[src/rtl/ula_multiciclo.sv]
// rtl/ula_multiciclo.sv - N-bit multicycle ALU with start/busy/done handshake.
// Optional iterative unsigned multiply is built when ULA_MUL_EN is defined.
module ula_multiciclo #(
  parameter int WIDTH = 32
) (
  input  logic             clock,
  input  logic             reset,
  input  logic             start,
  input  logic [2:0]       ALUop,
  input  logic [WIDTH-1:0] a,
  input  logic [WIDTH-1:0] b,
  output logic [WIDTH-1:0] result,
  output logic [WIDTH-1:0] hi,
  output logic             zero,
  output logic             cout,
  output logic             overf,
  output logic             busy,
  output logic             done
);

  localparam logic [2:0] OP_AND = 3'b000;
  localparam logic [2:0] OP_OR  = 3'b001;
  localparam logic [2:0] OP_ADD = 3'b010;
  localparam logic [2:0] OP_NOR = 3'b100;
  localparam logic [2:0] OP_SUB = 3'b110;
  localparam logic [2:0] OP_SLT = 3'b111;

  typedef enum logic [1:0] {S_IDLE, S_MUL, S_DONE} state_t;

  state_t           state_q, state_d;
  logic [WIDTH-1:0] result_q, result_d;
  logic             zero_q, zero_d;
  logic             cout_q, cout_d;
  logic             overf_q, overf_d;

  logic             sub_op;
  logic [WIDTH-1:0] b_eff;
  logic [WIDTH:0]   sum_w;
  logic             add_ov;
  logic [WIDTH-1:0] alu_res;
  logic             alu_cout;
  logic             alu_ov;

`ifdef ULA_MUL_EN
  localparam logic [2:0] OP_MUL = 3'b011;
  localparam int CW = $clog2(WIDTH) + 1;
  localparam logic [CW-1:0] LAST = CW'(WIDTH - 1);

  logic [WIDTH-1:0] hi_q, hi_d;
  logic [WIDTH-1:0] mcand_q, mcand_d;
  logic [WIDTH-1:0] acc_q, acc_d;
  logic [WIDTH-1:0] mplier_q, mplier_d;
  logic [CW-1:0]    cnt_q, cnt_d;
  logic [WIDTH:0]   mul_sum;

  // Carry of the partial add lands in the top bit and is shifted into acc.
  assign mul_sum = {1'b0, acc_q} + (mplier_q[0] ? {1'b0, mcand_q} : '0);
  assign hi      = hi_q;
  assign busy    = (state_q == S_MUL);
`else
  assign hi   = '0;
  assign busy = 1'b0;
`endif

  always_comb begin
    sub_op   = (ALUop == OP_SUB) || (ALUop == OP_SLT);
    b_eff    = sub_op ? ~b : b;
    sum_w    = {1'b0, a} + {1'b0, b_eff} + {{WIDTH{1'b0}}, sub_op};
    add_ov   = (a[WIDTH-1] == b_eff[WIDTH-1]) && (sum_w[WIDTH-1] != a[WIDTH-1]);
    alu_res  = '0;
    alu_cout = 1'b0;
    alu_ov   = 1'b0;
    case (ALUop)
      OP_AND: alu_res = a & b;
      OP_OR:  alu_res = a | b;
      OP_NOR: alu_res = ~(a | b);
      OP_ADD, OP_SUB: begin
        alu_res  = sum_w[WIDTH-1:0];
        alu_cout = sum_w[WIDTH];
        alu_ov   = add_ov;
      end
      OP_SLT: alu_res = {{(WIDTH-1){1'b0}}, sum_w[WIDTH-1] ^ add_ov};
      default: alu_res = '0;
    endcase
  end

  always_comb begin
    state_d  = state_q;
    result_d = result_q;
    zero_d   = zero_q;
    cout_d   = cout_q;
    overf_d  = overf_q;
`ifdef ULA_MUL_EN
    hi_d     = hi_q;
    mcand_d  = mcand_q;
    acc_d    = acc_q;
    mplier_d = mplier_q;
    cnt_d    = cnt_q;
`endif
    case (state_q)
      S_IDLE, S_DONE: begin
        if (state_q == S_DONE) state_d = S_IDLE;
        if (start) begin
`ifdef ULA_MUL_EN
          if (ALUop == OP_MUL) begin
            mcand_d  = a;
            mplier_d = b;
            acc_d    = '0;
            cnt_d    = '0;
            state_d  = S_MUL;
          end else
`endif
          begin
            result_d = alu_res;
            zero_d   = (alu_res == '0);
            cout_d   = alu_cout;
            overf_d  = alu_ov;
`ifdef ULA_MUL_EN
            hi_d     = '0;
`endif
            state_d  = S_DONE;
          end
        end
      end
`ifdef ULA_MUL_EN
      S_MUL: begin
        acc_d    = mul_sum[WIDTH:1];
        mplier_d = {mul_sum[0], mplier_q[WIDTH-1:1]};
        cnt_d    = cnt_q + CW'(1);
        if (cnt_q == LAST) begin
          hi_d     = acc_d;
          result_d = mplier_d;
          zero_d   = ({acc_d, mplier_d} == '0);
          cout_d   = 1'b0;
          overf_d  = 1'b0;
          state_d  = S_DONE;
        end
      end
`endif
      default: state_d = S_IDLE;
    endcase
  end

  always_ff @(posedge clock or posedge reset) begin
    if (reset) begin
      state_q  <= S_IDLE;
      result_q <= '0;
      zero_q   <= 1'b1;
      cout_q   <= 1'b0;
      overf_q  <= 1'b0;
`ifdef ULA_MUL_EN
      hi_q     <= '0;
      mcand_q  <= '0;
      acc_q    <= '0;
      mplier_q <= '0;
      cnt_q    <= '0;
`endif
    end else begin
      state_q  <= state_d;
      result_q <= result_d;
      zero_q   <= zero_d;
      cout_q   <= cout_d;
      overf_q  <= overf_d;
`ifdef ULA_MUL_EN
      hi_q     <= hi_d;
      mcand_q  <= mcand_d;
      acc_q    <= acc_d;
      mplier_q <= mplier_d;
      cnt_q    <= cnt_d;
`endif
    end
  end

  assign result = result_q;
  assign zero   = zero_q;
  assign cout   = cout_q;
  assign overf  = overf_q;
  assign done   = (state_q == S_DONE);

endmodule

[config.mk]
export PLATFORM = asap7
export DESIGN_NAME = ula_multiciclo
export DESIGN_NICKNAME = d
export VERILOG_FILES = /design/src/rtl/ula_multiciclo.sv
export SDC_FILE = /design/constraint.sdc
export NUM_CORES = 1
export LEC_CHECK = 0
export BUFFER_PORTS_ARGS = -buffer_cell BUFx2_ASAP7_75t_R
export CAP_MARGIN = 10
export CORE_MARGIN = 2.5
export CORE_UTILIZATION = 60
export CORNER = WC
export CTS_CLUSTER_DIAMETER = 25
export CTS_CLUSTER_SIZE = 12
export DETAILED_ROUTE_END_ITERATION = 8
export PLACE_DENSITY = 0.89
export SKIP_LAST_GASP = 1
export SLEW_MARGIN = 10
export SYNTH_ARGS = -nofsm -noshare
export SYNTH_HDL_FRONTEND = slang
export SYNTH_SLANG_ARGS = --single-unit
[constraint.sdc]
# times in ps, capacitances in fF
create_clock -name clock -period 3340 [get_ports clock]
set_clock_uncertainty 20 [all_clocks]
set_input_delay 501 -clock clock [delete_from_list [all_inputs] [get_ports clock]]
set_output_delay 501 -clock clock [all_outputs]
set_load 0.5 [all_outputs]
[asap7_excerpts/config.mk]
# From asap7/config.mk (excerpt)
# A value set with ?= is a default, which the design's own settings replace.
export DONT_USE_CELLS          = *x1p*_ASAP7* *xp*_ASAP7*
export DONT_USE_CELLS          += SDF* ICG*
export IO_PLACER_H             ?= M4
export IO_PLACER_V             ?= M5
export MIN_ROUTING_LAYER       ?= M2
export MIN_CLK_ROUTING_LAYER   ?= M4
export MAX_ROUTING_LAYER       ?= M7
[asap7_excerpts/tech.lef]
# From asap7/lef/asap7_tech_1x_201209.lef (excerpt)
LAYER M1
  TYPE ROUTING ;
  DIRECTION VERTICAL ;
  PITCH 0.036 ;
  WIDTH 0.018 ;
END M1
LAYER M2
  TYPE ROUTING ;
  DIRECTION HORIZONTAL ;
  WIDTH 0.018 ;
  PITCH 0.045 0.036 ;
END M2
LAYER M3
  TYPE ROUTING ;
  DIRECTION VERTICAL ;
  PITCH 0.036 ;
  WIDTH 0.018 ;
END M3
LAYER M4
  TYPE ROUTING ;
  DIRECTION HORIZONTAL ;
  PITCH 0.048 ;
  WIDTH 0.024 ;
END M4
LAYER M5
  TYPE ROUTING ;
  DIRECTION VERTICAL ;
  PITCH 0.048 ;
  WIDTH 0.024 ;
END M5
LAYER M6
  TYPE ROUTING ;
  DIRECTION HORIZONTAL ;
  PITCH 0.064 ;
  WIDTH 0.032 ;
END M6
LAYER M7
  TYPE ROUTING ;
  DIRECTION VERTICAL ;
  PITCH 0.064 ;
  WIDTH 0.032 ;
  TYPE ROUTING ;
  DIRECTION VERTICAL ;
END M7
# From asap7/lef/asap7sc7p5t_28_R_1x_220121a.lef (excerpt)
SITE asap7sc7p5t
  CLASS CORE ;
  SIZE 0.054 BY 0.270 ;
END asap7sc7p5t
[asap7_excerpts/setRC.tcl]
# From asap7/setRC.tcl (excerpt)
# kohm/um and fF/um, for estimates until the routed wires are extracted.
set_layer_rc -layer M2 -resistance 4.62311E-02 -capacitance 1.84542E-01
set_layer_rc -layer M3 -resistance 3.63251E-02 -capacitance 1.53955E-01
set_layer_rc -layer M4 -resistance 2.03083E-02 -capacitance 1.89434E-01
set_layer_rc -layer M5 -resistance 1.93005E-02 -capacitance 1.71593E-01
set_layer_rc -layer M6 -resistance 1.18619E-02 -capacitance 1.76146E-01
set_layer_rc -layer M7 -resistance 1.25311E-02 -capacitance 1.47030E-01
set_wire_rc -signal -resistance 3.23151E-02 -capacitance 1.73323E-01
set_wire_rc -clock -resistance 5.13971E-02 -capacitance 1.44549E-01
[asap7_excerpts/cells.lib]
/* An excerpt, not the whole library; the values are those that the flow read. Cells: for some kinds
   of gate, the type with the most instances after synthesis (run 1). It also covers part of the
   worst setup path after synthesis (run 1). Some of that path's arcs have their delay table, with
   only the index points near the path's slews and loads. Of an arc's conditions, only those that
   set its delay on the path are kept. Further tables are examples, with their first few index
   points only. Units and nominal conditions, the same in each file, are given once. Other cells,
   attributes and tables are omitted. */
/* asap7/lib/NLDM/asap7sc7p5t_AO_RVT_SS_nldm_211120.lib.gz */
library (asap7sc7p5t_AO_RVT_SS_nldm_211120) {
  delay_model : table_lookup;
  capacitive_load_unit (1,ff);
  leakage_power_unit : "1pW";
  time_unit : "1ps";
  voltage_unit : "1V";
  nom_temperature : 100;
  nom_voltage : 0.63;
  operating_conditions (PVT_0P63V_100C) {
    process : 1;
    temperature : 100;
    voltage : 0.63;
  }
  lu_table_template (delay_template_7x7_x1) {
    variable_1 : input_net_transition;
    variable_2 : total_output_net_capacitance;
  }
  cell (AO21x1_ASAP7_75t_R) {
    area : 0.08748;
    leakage_power () {
      value : 1595.57;
    }
    pin (Y) {
      direction : output;
      function : "(A1 * A2) + (B)";
      max_capacitance : 46.08;
    }
    pin (A1) {
      direction : input;
      capacitance : 0.514506;
    }
    pin (A2) {
      direction : input;
      capacitance : 0.528252;
    }
    pin (B) {
      direction : input;
      capacitance : 0.529141;
    }
  }
  cell (AO221x1_ASAP7_75t_R) {
    area : 0.1458;
    pin (Y) {
      direction : output;
      function : "(A1 * A2) + (B1 * B2) + (C)";
      max_capacitance : 46.08;
      timing () {
        related_pin : "B2";
        timing_sense : positive_unate;
        timing_type : combinational;
        when : "(A1 * !A2 * B1 * !C)";
        cell_rise (delay_template_7x7_x1) {
          index_1 ("40, 80");
          index_2 ("0.72, 1.44");
          values ( \
            "41.9991, 47.876", \
            "50.1385, 56.2035" \
          );
        }
      }
    }
    pin (A1) {
      direction : input;
      capacitance : 0.437155;
    }
    pin (A2) {
      direction : input;
      capacitance : 0.404668;
    }
    pin (B1) {
      direction : input;
      capacitance : 0.483656;
    }
    pin (B2) {
      direction : input;
      capacitance : 0.451061;
    }
    pin (C) {
      direction : input;
      capacitance : 0.447895;
    }
  }
}
/* asap7/lib/NLDM/asap7sc7p5t_INVBUF_RVT_SS_nldm_220122.lib.gz */
library (asap7sc7p5t_INVBUF_RVT_SS_nldm_211120) {
  lu_table_template (delay_template_7x7_x1) {
    variable_1 : input_net_transition;
    variable_2 : total_output_net_capacitance;
  }
  power_lut_template (power_template_7x7_x1) {
    variable_1 : input_transition_time;
    variable_2 : total_output_net_capacitance;
  }
  cell (BUFx2_ASAP7_75t_R) {
    area : 0.0729;
    leakage_power () {
      value : 1885.9;
    }
    pin (Y) {
      direction : output;
      function : "A";
      max_capacitance : 92.16;
      internal_power () {
        related_pin : "A";
        rise_power (power_template_7x7_x1) {
          index_1 ("5, 10");
          index_2 ("1.44, 2.88, 5.76");
          values ( \
            "0.136934, 0.143171, 0.148052", \
            "0.135041, 0.141069, 0.146002" \
          );
        }
      }
    }
    pin (A) {
      direction : input;
      capacitance : 0.5065;
    }
  }
  cell (BUFx6f_ASAP7_75t_R) {
    area : 0.1458;
    pin (Y) {
      direction : output;
      function : "A";
      max_capacitance : 184.32;
      timing () {
        related_pin : "A";
        timing_sense : positive_unate;
        timing_type : combinational;
        cell_rise (delay_template_7x7_x1) {
          index_1 ("10, 20, 40");
          index_2 ("5.76, 11.52, 23.04");
          values ( \
            "26.2877, 32.9521, 45.683", \
            "29.8465, 36.5101, 49.2132", \
            "36.4116, 43.1712, 55.8653" \
          );
        }
      }
    }
    pin (A) {
      direction : input;
      capacitance : 1.11924;
    }
  }
  cell (INVx1_ASAP7_75t_R) {
    area : 0.04374;
    leakage_power () {
      value : 707.158;
    }
    pin (Y) {
      direction : output;
      function : "!A";
      max_capacitance : 46.08;
    }
    pin (A) {
      direction : input;
      capacitance : 0.578766;
    }
  }
}
/* asap7/lib/NLDM/asap7sc7p5t_SIMPLE_RVT_SS_nldm_211120.lib.gz */
library (asap7sc7p5t_SIMPLE_RVT_SS_nldm_211120) {
  lu_table_template (delay_template_7x7_x1) {
    variable_1 : input_net_transition;
    variable_2 : total_output_net_capacitance;
  }
  cell (AND4x1_ASAP7_75t_R) {
    area : 0.10206;
    pin (Y) {
      direction : output;
      function : "(A * B * C * D)";
      max_capacitance : 46.08;
      timing () {
        related_pin : "C";
        timing_sense : positive_unate;
        timing_type : combinational;
        cell_rise (delay_template_7x7_x1) {
          index_1 ("10, 20");
          index_2 ("0.72, 1.44, 2.88");
          values ( \
            "43.8731, 50.4085, 61.403", \
            "45.9436, 52.4657, 63.4462" \
          );
        }
      }
    }
    pin (A) {
      direction : input;
      capacitance : 0.553061;
    }
    pin (B) {
      direction : input;
      capacitance : 0.510941;
    }
    pin (C) {
      direction : input;
      capacitance : 0.507309;
    }
    pin (D) {
      direction : input;
      capacitance : 0.526481;
    }
  }
  cell (OR2x2_ASAP7_75t_R) {
    area : 0.08748;
    pin (Y) {
      direction : output;
      function : "(A) + (B)";
      max_capacitance : 92.16;
      timing () {
        related_pin : "B";
        timing_sense : positive_unate;
        timing_type : combinational;
        cell_rise (delay_template_7x7_x1) {
          index_1 ("40, 80");
          index_2 ("1.44, 2.88");
          values ( \
            "37.8395, 43.1584", \
            "48.3695, 53.9155" \
          );
        }
      }
    }
    pin (A) {
      direction : input;
      capacitance : 0.473034;
    }
    pin (B) {
      direction : input;
      capacitance : 0.486821;
    }
  }
}
; Word level (Yosys, flattened, before mapping)
; Index checks and enable logic that the tools add are counted.
[classes]
mux = 7
eq_ne = 9
multipliers = 0
n_div = 0
add_sub_neg = 2
reduce_logical = 8
shift = 0
n_lt_le_gt_ge = 0
bitwise_logic = 5
[ops]
columns = operator, count
row1 = 32-bit one-hot mux with 5 select lines, 1
row2 = 32-bit inverter, 2
row3 = 32-bit by 32-bit adder with 33-bit output, 1
row4 = 33-bit by 1-bit adder with 33-bit output, 1
row5 = 32-bit bitwise AND, 1
row6 = 32-bit zero test, 1
row7 = 32-bit 2-to-1 mux, 1
row8 = 32-bit OR, 1
row9 = 3-bit == test (second input constant), 3
row10 = 2-bit 2-to-1 mux, 3
row11 = 2-bit OR reduction, 2
row12 = 3-bit by 1-bit == test with 1-bit output (second input constant), 1
row13 = 3-bit by 2-bit == test with 1-bit output (second input constant), 1
row14 = 3-bit zero test, 1
row15 = 3-bit inequality test (second input constant), 1
row16 = 2-bit == test (second input constant), 1
row17 = 2-bit zero test, 1
row18 = 1-bit 2-to-1 mux, 2
row19 = 2-bit AND reduction, 1
row20 = 1-bit == test, 1
row21 = 1-bit logical AND, 1
row22 = 1-bit logical OR, 1
row23 = 1-bit inequality test, 1
row24 = 1-bit XOR, 1
[totals]
ff_bits = 37
inputBits = 70
mem_count = 0
latchBits = 0
mem_bits_rw = 0
rom_bits = 0
wordCells = 36
out_inout_bits = 69

; Logic depth before layout (Yosys ltp)
; Gate-level depths: netlist (run 1).
[depth]
depth_word = 10
ltp_mapped = 20
mapped_depth_nobuf = 14

; Least setup slack after synthesis (run 1)
; OpenSTA, ideal clock, no wires.
[synth_timing]
kind = input-to-reg
start = input ALUop[1]
end = register zero_q, in the netlist zero
setup_slack_ps = 1899.0
arrival_ps = 1388.0
path_stages = 20
t_required_ps = 3287.0
setup_ps = 33.0
n_path_buf = 6
cell_sequence = AND2x4 BUFx12f BUFx6f BUFx3 BUFx2 XNOR2x2 FAx1 OR2x2 MAJx2 AO31x2 AO221x1 BUFx6f AO211x2 OA21x2 AND4x1 AND5x1 AND5x1 AND5x1 AO32x1 BUFx3
[synth_between]
elab_chain_cells = 10
word_cells_on_any_way = 17
cone_classes = add/sub (2) / eq/ne (7) / mux (2) / bitwise (1) / reduce/logical (5)
[synth_lines]
columns = element, line_no
row1 = start: declaration, 9  ; input logic [2:0] ALUop,
row2 = 3-bit == test, "66, 73"
row3 = 1-bit logical OR, 66  ; sub_op = (ALUop == OP_SUB) || (ALUop == OP_SLT);
row4 = 32-bit 2-to-1 mux, 67  ; b_eff = sub_op ? ~b : b;
row5 = 32-bit by 32-bit adder with 33-bit output, 68  ; sum_w = {1'b0, a} + {1'b0, b_eff} + {{WIDTH{1'b0}}, sub_op};
row6 = 33-bit by 1-bit adder with 33-bit output, 68
row7 = 1-bit inequality test, 69  ; add_ov = (a[WIDTH-1] == b_eff[WIDTH-1]) && (sum_w[WIDTH-1] != a[WIDTH-1]);
row8 = 1-bit logical AND, 69
row9 = 1-bit XOR, 82  ; OP_SLT: alu_res = {{(WIDTH-1){1'b0}}, sum_w[WIDTH-1] ^ add_ov};
row10 = 32-bit one-hot mux with 5 select lines (*), 73  ; case (ALUop)
row11 = 32-bit zero test (*), 115  ; zero_d = (alu_res == '0);
row12 = end signal: assignment, 161  ; zero_q <= zero_d;
row13 = end: declaration, 32  ; logic zero_q, zero_d;
; Every way passes the cells marked *; elsewhere a longest branch is shown, timed or not.
; A chain may end at the register's enable or synchronous reset.

; Final worst setup path (run 1)
; Same ends and word-level chain as after synthesis.

; Use of the excerpt's cells after synthesis (run 1)
[synth_cells_by_type]
columns = cell_type, count, area_um2
row1 = INVx1, 133, 5.817
row2 = BUFx2, 120, 8.748
row3 = AO21x1, 98, 8.573
row4 = AND4x1, 34, 3.470
row5 = OR2x2, 28, 2.449
row6 = AO221x1, 25, 3.645
row7 = BUFx6f, 8, 1.166
row8 = other types (42), 808, 102.220
row9 = all cells, 1254, 136.090

; Slew, load and delay along the worst setup path after synthesis (run 1)
; OpenSTA, ideal clock, no wires.
[synth_launch]
kind = input-to-reg
input_arrival_ps = 501.0
[synth_arcs]
columns = cell_type, pins, edge_in_out, input_slew_ps, output_load_fF, cell_delay_ps, out_arrival_ps
row1 = AND2x4, A to Y, rise to rise, 0.0, 4.80, 29.7, 530.7
row2 = BUFx12f, A to Y, rise to rise, 24.7, 9.81, 30.7, 561.5
row3 = BUFx6f, A to Y, rise to rise, 19.1, 6.81, 30.8, 592.2
row4 = BUFx3, A to Y, rise to rise, 22.4, 8.40, 44.2, 636.4
row5 = BUFx2, A to Y, rise to rise, 45.7, 7.17, 57.7, 694.1
row6 = XNOR2x2, B to Y, rise to fall, 56.5, 1.84, 66.1, 760.2
row7 = FAx1, B to CON, fall to rise, 21.0, 1.69, 48.4, 808.6
row8 = OR2x2, B to Y, rise to rise, 79.9, 1.04, 46.8, 855.4
row9 = MAJx2, B to Y, rise to rise, 17.1, 3.16, 45.9, 901.2
row10 = AO31x2, A2 to Y, rise to rise, 31.4, 5.69, 52.5, 953.8
row11 = AO221x1, B2 to Y, rise to rise, 48.5, 1.12, 47.0, 1000.8
row12 = BUFx6f, A to Y, rise to rise, 26.8, 6.34, 32.8, 1033.5
row13 = AO211x2, A1 to Y, rise to rise, 21.5, 0.53, 39.9, 1073.4
row14 = OA21x2, B to Y, rise to rise, 14.9, 1.43, 33.9, 1107.3
row15 = AND4x1, C to Y, rise to rise, 19.7, 0.47, 43.6, 1150.9
row16 = AND5x1, E to Y, rise to rise, 19.6, 0.43, 59.8, 1210.8
row17 = AND5x1, C to Y, rise to rise, 21.6, 0.43, 58.2, 1269.0
row18 = AND5x1, C to Y, rise to rise, 21.5, 0.38, 57.9, 1326.9
row19 = AO32x1, A2 to Y, rise to rise, 20.8, 0.59, 35.7, 1362.6
row20 = BUFx3, A to Y, rise to rise, 21.9, 0.53, 25.4, 1388.0
[synth_capture]
arrival_ps = 1388.0
t_required_ps = 3287.0
setup_slack_ps = 1899.0

==> results of run 1 <==
-- metrics by stage --
stage | hold slack [ps] | utilization (%) | cell area (um^2) | instances
floorplan | 59.2 | - | 139 | 1321
global placement | 62.5 | 62.3 | 139 | 1401
detailed placement | 63.7 | 62.3 | 139 | 1401
CTS | 63.4 | 62.7 | 140 | 1409
global route | 67.9 | 62.7 | 140 | 1409
finish | 64.2 | 62.7 | 140 | 1409
-- worst max path at each step --
stage	startpoint	endpoint	slack, ps	cells past startpoint
2_1_floorplan	ALUop[1]	zero	1899	20
3_3_place_gp	ALUop[1]	zero	1756	14
3_5_place_dp	ALUop[1]	zero	1748	14
4_1_cts	ALUop[1]	zero	1837	14
5_1_grt	ALUop[1]	zero	1801	14
6_report	ALUop[1]	zero	1821	14
-- placed cells by master (no fill, tap or decap), drive strengths merged, types with 12 or more instances in the layout --
cell and instances:
BUF 123, AO221 25, TIEHI 36, XOR2 13, OR4 27, AND4 34, OR2 28, NOR2 44
AOI211 17, NAND3 13, AND3 64, OA31 13, AO32 28, AO21 99, AOI21 23, AND2 79
OAI21 21, MAJ 20, OR3 64, TIELO 33, OA211 65, NAND2 63, INV 134, DFFASRHQN 36
OR5 12, XNOR2 60, OA21 62
-- sequential cells by signal, indices dropped and copies added (netlist names) --
signal / flops
overf: 1
zero: 1
cout: 1
state_q: 1
result: 32
-- power by group through the flow --
stage                     clock (mW)  combinational, mW  sequential, mW
after floorplan                    0             0.0365          0.0105
after global placement             0             0.0412          0.0106
after detailed placement           0             0.0418          0.0106
after CTS                    0.00673             0.0419          0.0104
after global routing         0.00701             0.0440          0.0105
final                        0.00669             0.0425          0.0104
-- logic make-up (layout without fill, tap and decap cells) --
family                     count (synthesis)  after routing
adders and majority gates                 21             21
AOI/OAI and AO/OA                        403            403
buffers and inverters                    279            257
other                                      2             69
and+or+nand+nor                          440            440
xor gates and xnor gates                  73             73
DFF                                       36             36
-- layout make-up --
cell class | instances | area share, %
tap | 110 | 2.29
timing repair buffer | 116 | 6.09
sequential | 36 | 9.76
inverter | 133 | 4.19
clock buffer | 7 | 0.563
multi-input combinational | 937 | 74.9
clock inverter | 1 | 0.0522
tie | 69 | 2.16
-- per-layer routing --
layer	vias up	wire length, um	track usage (%)
M6	0	9	0
M4	124	621	4.06
M7	-	0	0
M3	1221	1780	20.8
M5	4	158	2.65
M1	4517	-	-
M2	6426	1180	23.2
==> results.cfg, run 1 <==
[logic_synthesis]
ys_types = 49
yosys-top-cells-area = DFFASRHQNx1 (10%), XNOR2x2 (6.7%), BUFx2 (6.4%)
post-synth-top-count-cell = INVx1
synth-simple-area-share_pct = 30.3
synthArstFlopShare_pct = 100
synth_compound_area_share_pct = 35.9
synth.largest_area_cell = DFFASRHQNx1
syn-cell-area_um2 = 136
ys_warn_count = 1
synth-main-ff-cell = DFFASRHQNx1
yosys.area.top_type_share_pct = 10.0
synth_xor_xnor_area_share_pct = 8.64
synth_comb_area_leader = compound AO/OA/AOI/OAI gates
avgSynthCellArea_um2 = 0.109
synthTopCellsByCount = INVx1 (133), BUFx2 (120), AO21x1 (98)
ys_seq_area_share_pct = 10.0
synth_seq_cells = 36
synthesis.instances = 1254
synth-adder-area-share_pct = 2.08

[critical_path]
r2r_start = result[26]
rrSetupSlack_ps = 3122
crit_top_cell = AND5x1
cp.required_ps = 3370
end_kind = flop
critPathSlowestCell = BUFx2
slowest_delay_ps = 153
cpLargestDelayFamily = simple AND/OR/NAND/NOR gates
r2r-end = result[26]
cp_max_fo = 44
cp_cell_sequence = BUFx3, AND2x4, BUFx2, XNOR2x1, AND2x2, AND2x2, AO221x1, OR5x1, AND4x1, AND4x1, AND5x1, AND5x1, AND5x1, AO32x1
criticalPathCategory = input pin to flop
reg2reg_depth = 2
path_buf_inv = 2
start_kind = input pin
arrival_ps = 1549

[power]
pwr-share-comb_pct = 71.3
p_total_mw = 0.0596
powerDensity_mw_per_mm2 = 426
p_seq_share_pct = 17.5
intPower_mw = 0.0320
switching_share_pct = 43.9
clkPwrFrac_pct = 11.2
peakVddDrop_v = 0.000233
leakagePower_nw = 1400
power.switching_mw = 0.0262

[final_layout]
area_growth_pct = 2.71
antenna_cells = 0
multiInputGateArea_um2 = 105
register_area_um2 = 13.6
drive_gt1_share_pct = 37.4
fillers = 1212
fin_nets = 1369

[sta]
setup_viol = 0
fin_crit_sh_pct = 45.5
relSlewSlack_pct = 25.2
tightest_slew_ps = 239
rsz0062_at_grt = no
setup_ws_ps = 1821
fin_crit_ps = 1519
max_freq_mhz = 658
final-hold-violation-count = 0
maxSlewViolCount = 0
fin_setup_tns_ps = 0

[global_route]
track_usage_pct = 10.5
grt_max_degree = 45
grt_pass1_wl_um = 5590
grt_pass1_vias = 10500
grt.overflow.total = 0

[place]
dp_hpwl_um = 2890
io_buffers = 105
routabilityCongestion = 0.627
pre_cts_slack_ps = 1748

[detailed_routing]
viasPerCell = 8.72
drtAntennaViolNets = 0
first_pass_iters = 4
drt_iter0_drc = 428
drc = 0
routed_wl_um = 3750
wire_per_inst_um = 2.66
via_count = 12300

[cts]
cts-root-buf = BUFx4
htreeDepth = 2
clkTransAtPathRegs_ps = 31
cts_resized = 0
hold_buffers = 0
clockBufferDepth = 2
clk_latency_ps = 78
cts_made_buffers = 5
postCtsSetupRepairBufs = 0
cts.sinks = 36
cts_tree = built

[hold_path]
min_path_cells = 1
hp-class = flop to flop
hold_start = result[7]
hold-path-endpoint = result[7]

[floorplan]
start_util_pct = 61.0
die_h_um = 20.1
dieArea_um2 = 402
io_pins = 139
chipWidth_um = 20.1
rows = 55
core_area_um2 = 223

[status]
outcome = finished, final reports clean

[run]
max-cap-violations = 0
(Power assumes the default switching activity.)
==> run 2: changes to the inputs <==
- ABC_AREA: default -> 1
- CORE_UTILIZATION: 60 -> 54
- PLACE_DENSITY: 0.89 -> 0.86
- clock period: 3340 -> 1310 ps (I/O delays scaled with it)
==> results.cfg, run 2 <==
[cts]
cts_made_buffers = 5
clkTransAtPathRegs_ps = 33
cts-root-buf = BUFx4
htreeDepth = 2
cts.sinks = 36
hold_buffers = 0
cts_resized = 0
clockBufferDepth = 2
postCtsSetupRepairBufs = 0
clk_latency_ps = 80
cts_tree = built

[floorplan]
die_h_um = 19.4
dieArea_um2 = 378
core_area_um2 = 202
chipWidth_um = 19.4
start_util_pct = 55.8
io_pins = 139
rows = 52

[critical_path]
arrival_ps = 974
cp_cell_sequence = BUFx3, NAND2x2, BUFx2, NOR2x1, OAI21x1, INVx1, OAI21x1, OAI21x1, AOI21x1, OAI21x1, AO21x1, AND2x2, OAI21x1, NOR2x1, NAND2x1, NOR2x1, NAND2x1, OAI21x1
cpLargestDelayFamily = compound AO/OA/AOI/OAI gates
rrSetupSlack_ps = 1108
reg2reg_depth = 2
r2r-end = result[3]
cp_max_fo = 24
start_kind = input pin
critPathSlowestCell = NAND2x2
r2r_start = result[3]
criticalPathCategory = input pin to flop
cp.required_ps = 1362
end_kind = flop
slowest_delay_ps = 115
path_buf_inv = 3
crit_top_cell = OAI21x1

[detailed_routing]
viasPerCell = 6.84
wl_m3_um = 1190
first_pass_iters = 4
wl_m2_um = 890
wire_per_inst_um = 1.97
route.m4.wl_um = 418
routed_wl_um = 2610
drc = 0
drt_iter0_drc = 220
drtAntennaViolNets = 0
via_count = 9057

[sta]
timing.hold.ws_ps = 68.7
max_freq_mhz = 1080
maxSlewViolCount = 0
setup_viol = 0
tightest_slew_ps = 246
rsz0062_at_grt = no
fin_crit_sh_pct = 70.4
relSlewSlack_pct = 23.2
fin_crit_ps = 923
fin_setup_tns_ps = 0
final-hold-violation-count = 0

[place]
io_buffers = 105
routabilityCongestion = 0.629
dp_hpwl_um = 2290
placed_area_um2 = 120

[final_layout]
area_growth_pct = 7.14
largest_reg_flops = 32
final_common_cell = INVx1
antenna_cells = 0
fillers = 1137
final_cell_mix = INVx1 (205), NOR2x1 (140), NAND2x1 (133)
fin_nets = 1291
final_area_um2 = 121
drive_gt1_share_pct = 19.9

[hold_path]
hold_start = result[2]
hold-path-endpoint = result[2]
min_path_cells = 1
hp-class = flop to flop

[global_route]
track_usage_pct = 8.12
grt_pass1_wl_um = 4110
grt_pass1_vias = 8306
grt_max_degree = 36
grt.overflow.total = 0

[power]
peakVddDrop_v = 0.000520
p_total_mw = 0.135
leakagePower_nw = 1110
powerDensity_mw_per_mm2 = 1120

[logic_synthesis]
syn-cell-area_um2 = 113
yosys-top-cells-area = AOI21x1 (13%), DFFASRHQNx1 (12%), OAI21x1 (11%)
synth-main-ff-cell = DFFASRHQNx1
synthTopCellsByCount = INVx1 (207), NOR2x1 (140), NAND2x1 (133)
ys_seq_area_share_pct = 12.1
ys_types = 34
synth.largest_area_cell = AOI21x1
synthesis.instances = 1109
synth_seq_cells = 36
post-synth-top-count-cell = INVx1
ys_warn_count = 1
avgSynthCellArea_um2 = 0.101
synthArstFlopShare_pct = 100
yosys.area.top_type_share_pct = 12.5

[run]
max-cap-violations = 0

[status]
outcome = finished, final reports clean
## run 2: worst max path at each step
stage,to,from,slack (ps),cells past startpoint
after global placement,zero,ALUop[1],320,18
after floorplan,zero,ALUop[2],514,18
final,zero,ALUop[1],387,18
after CTS,zero,ALUop[1],398,18
after global routing,zero,ALUop[1],364,20
after detailed placement,zero,ALUop[1],310,18
## run 2: worst register-to-register path, stage by stage, from the launching register on
cell and delay, ps:
DFFASRHQNx1 107, NOR2x1 22, AO21x1 30
## run 2: cells by family after synthesis
| logic type | Yosys count | synth area share, % |
|---|---|---|
| buf+inv | 288 | 14.7 |
| other cells | 2 | 0.0777 |
| flops | 36 | 12.1 |
| compound gates | 334 | 32.8 |
| simple gates | 407 | 34.3 |
| fa+ha+maj | 2 | 0.298 |
| xor+xnor | 40 | 5.75 |
## run 2: stage by stage
step                worst slack [ps]  instances  util, %
finish                           387       1325     59.8
global route                     364       1325     59.8
CTS                              398       1325     59.8
detailed placement               310       1317     59.4
global placement                 320       1317     59.4
floorplan                        514       1176        -
## run 2: cell type report
type                    instances  area [um^2]  area share, %
inverters                     210         9.26           7.68
flip-flops and latches         36         13.6           11.3
multi-input cells             783         82.3           68.2
clock inverters                 1       0.0875         0.0726
well taps                     104         3.03           2.52
clock buffers                   7        0.758          0.629
tie cells                      69         3.02           2.50
repair buffers                115         8.49           7.04
## run 2: power by group
part	switching (mW)	internal (mW)
logic	0.0567	0.0357
registers	0.00180	0.0237
clock network	0.00816	0.00826
total	0.0667	0.0676
## run 2: layer usage
metal	vias up	track usage (%)
M6	2	0
M3	630	15.6
M5	4	2.09
M7	-	0
M4	74	3.35
M1	3630	-
M2	4717	18.5
==> run 3: changes to the inputs <==
- CORE_UTILIZATION: 54 -> 59
- PLACE_DENSITY: 0.86 -> 0.89
- clock period: 1310 -> 865 ps (I/O delays scaled with it)
==> results.cfg, run 3 (same netlist as run 2, synthesis figures left out) <==
[status]
outcome = finished, final reports clean

[global_route]
busiest_layer = M2
m3_usage_pct = 16.9
track_usage_pct = 8.61
grt_pass1_wl_um = 4140
m4_usage_pct = 2.50
grt.overflow.total = 0
grt_max_degree = 37
m2_usage_pct = 19.6
grt_pass1_vias = 8510

[final_layout]
final_common_cell = INVx1
final_cell_mix = INVx1 (205), NOR2x1 (140), NAND2x1 (133)
area_growth_pct = 8.23
largest_reg_flops = 32
drive_gt1_share_pct = 20.7
antenna_cells = 0
fillers = 1045
fin_nets = 1304

[detailed_routing]
drtAntennaViolNets = 0
routed_wl_um = 2580
via_count = 9162
drt_iter0_drc = 166
viasPerCell = 6.87
wire_per_inst_um = 1.94
first_pass_iters = 4
drc = 0

[cts]
cts_tree = built
cts_made_buffers = 5
postCtsSetupRepairBufs = 0
cts_resized = 0
clockBufferDepth = 2
cts.sinks = 36
hold_buffers = 0
htreeDepth = 2
clk_latency_ps = 80
clkTransAtPathRegs_ps = 28
cts-root-buf = BUFx4

[critical_path]
arrival_ps = 767
slowest_delay_ps = 59
cpLargestDelayFamily = compound AO/OA/AOI/OAI gates
cp.required_ps = 896
r2r_start = result[24]
path_buf_inv = 4
crit_top_cell = OAI21x1
start_kind = input pin
cp_max_fo = 33
cp_cell_sequence = BUFx3, BUFx6f, AND2x2, BUFx2, NAND2x1, AOI21x1, NOR2x1, INVx2, OAI21x1, AOI21x1, OAI21x1, NAND3x1, AO21x1, NAND2x1, OAI21x1, NOR2x1, NAND2x1, OAI21x1
criticalPathCategory = input pin to flop
startpoint = ALUop[1]
end_kind = flop
critPathSlowestCell = AND2x2

[floorplan]
chipWidth_um = 18.8
core_area_um2 = 186
die_h_um = 18.8
dieArea_um2 = 354
start_util_pct = 60.5
io_pins = 139
rows = 50

[place]
routabilityCongestion = 0.663
io_buffers = 105
dp_hpwl_um = 2300

[sta]
max_freq_mhz = 1360
maxSlewViolCount = 0
fin_crit_sh_pct = 85.1
final-hold-violation-count = 0
relSlewSlack_pct = 24.9
fin_crit_ps = 736
rsz0062_at_grt = no
tightest_slew_ps = 240
setup_viol = 0
fin_setup_tns_ps = 0

[power]
peakVddDrop_v = 0.000672
powerDensity_mw_per_mm2 = 1690
p_total_mw = 0.205
leakagePower_nw = 1130

[hold_path]
hold_start = result[2]
hp-class = flop to flop

[run]
max-cap-violations = 0
-- run 3: cell types whose count changed in the layout (fill, tap and decap cells not counted), sizes merged --
cell / previous run / this run
INV: 211 / 210
BUF: 122 / 135
-- run 3: power breakdown --
group	switching (mW)	leakage, nW	internal [mW]
logic	0.0862	1040	0.0550
registers	0.00275	79.5	0.0359
clock network	0.0115	13.4	0.0128
total	0.101	1130	0.104
-- run 3: area by class of cell --
cell class | count | area [um^2] | area share, %
Multi-Input combinational cell | 783 | 82.3 | 67.6
Sequential cell | 36 | 13.6 | 11.2
Timing Repair Buffer | 128 | 9.89 | 8.12
Inverter | 210 | 9.26 | 7.60
Tie cell | 69 | 3.02 | 2.48
Tap cell | 100 | 2.92 | 2.39
Clock buffer | 7 | 0.787 | 0.646
-- run 3: through the flow --
step	worst slack, ps	hold WS, ps	instances	area (um^2)	utilization [%]
2_1_floorplan	136	59.5	1176	115	-
3_3_place_gp	61.0	63.1	1326	121	65.1
3_5_place_dp	54.8	67.6	1326	121	65.1
4_1_cts	142	67.2	1333	122	65.5
5_1_grt	107	69.8	1333	122	65.5
6_report	129	67.1	1333	122	65.5
-- run 3: routing by layer --
layer | share of wire, % | routed length (um) | vias to the layer above
M7 | 0 | 0 | -
M3 | 47 | 1220 | 644
M1 | - | - | 3656
M4 | 14 | 352 | 85
M5 | 4.6 | 118 | 2
M6 | 0 | 0 | 0
M2 | 35 | 892 | 4775
-- run 3: worst paths after layout --
| check | end | slack [ps] | cells past startpoint |
|---|---|---|---|
| worst min register to register | result[2] | 67 | 1 |
| min in group asynchronous | result[8] | 84 | 2 |
| max in group asynchronous | zero | 638 | 2 |
| worst max-delay path | zero | 129 | 18 |
| worst min-delay path | result[2] | 67 | 1 |
| worst max register to register | result[24] | 659 | 2 |
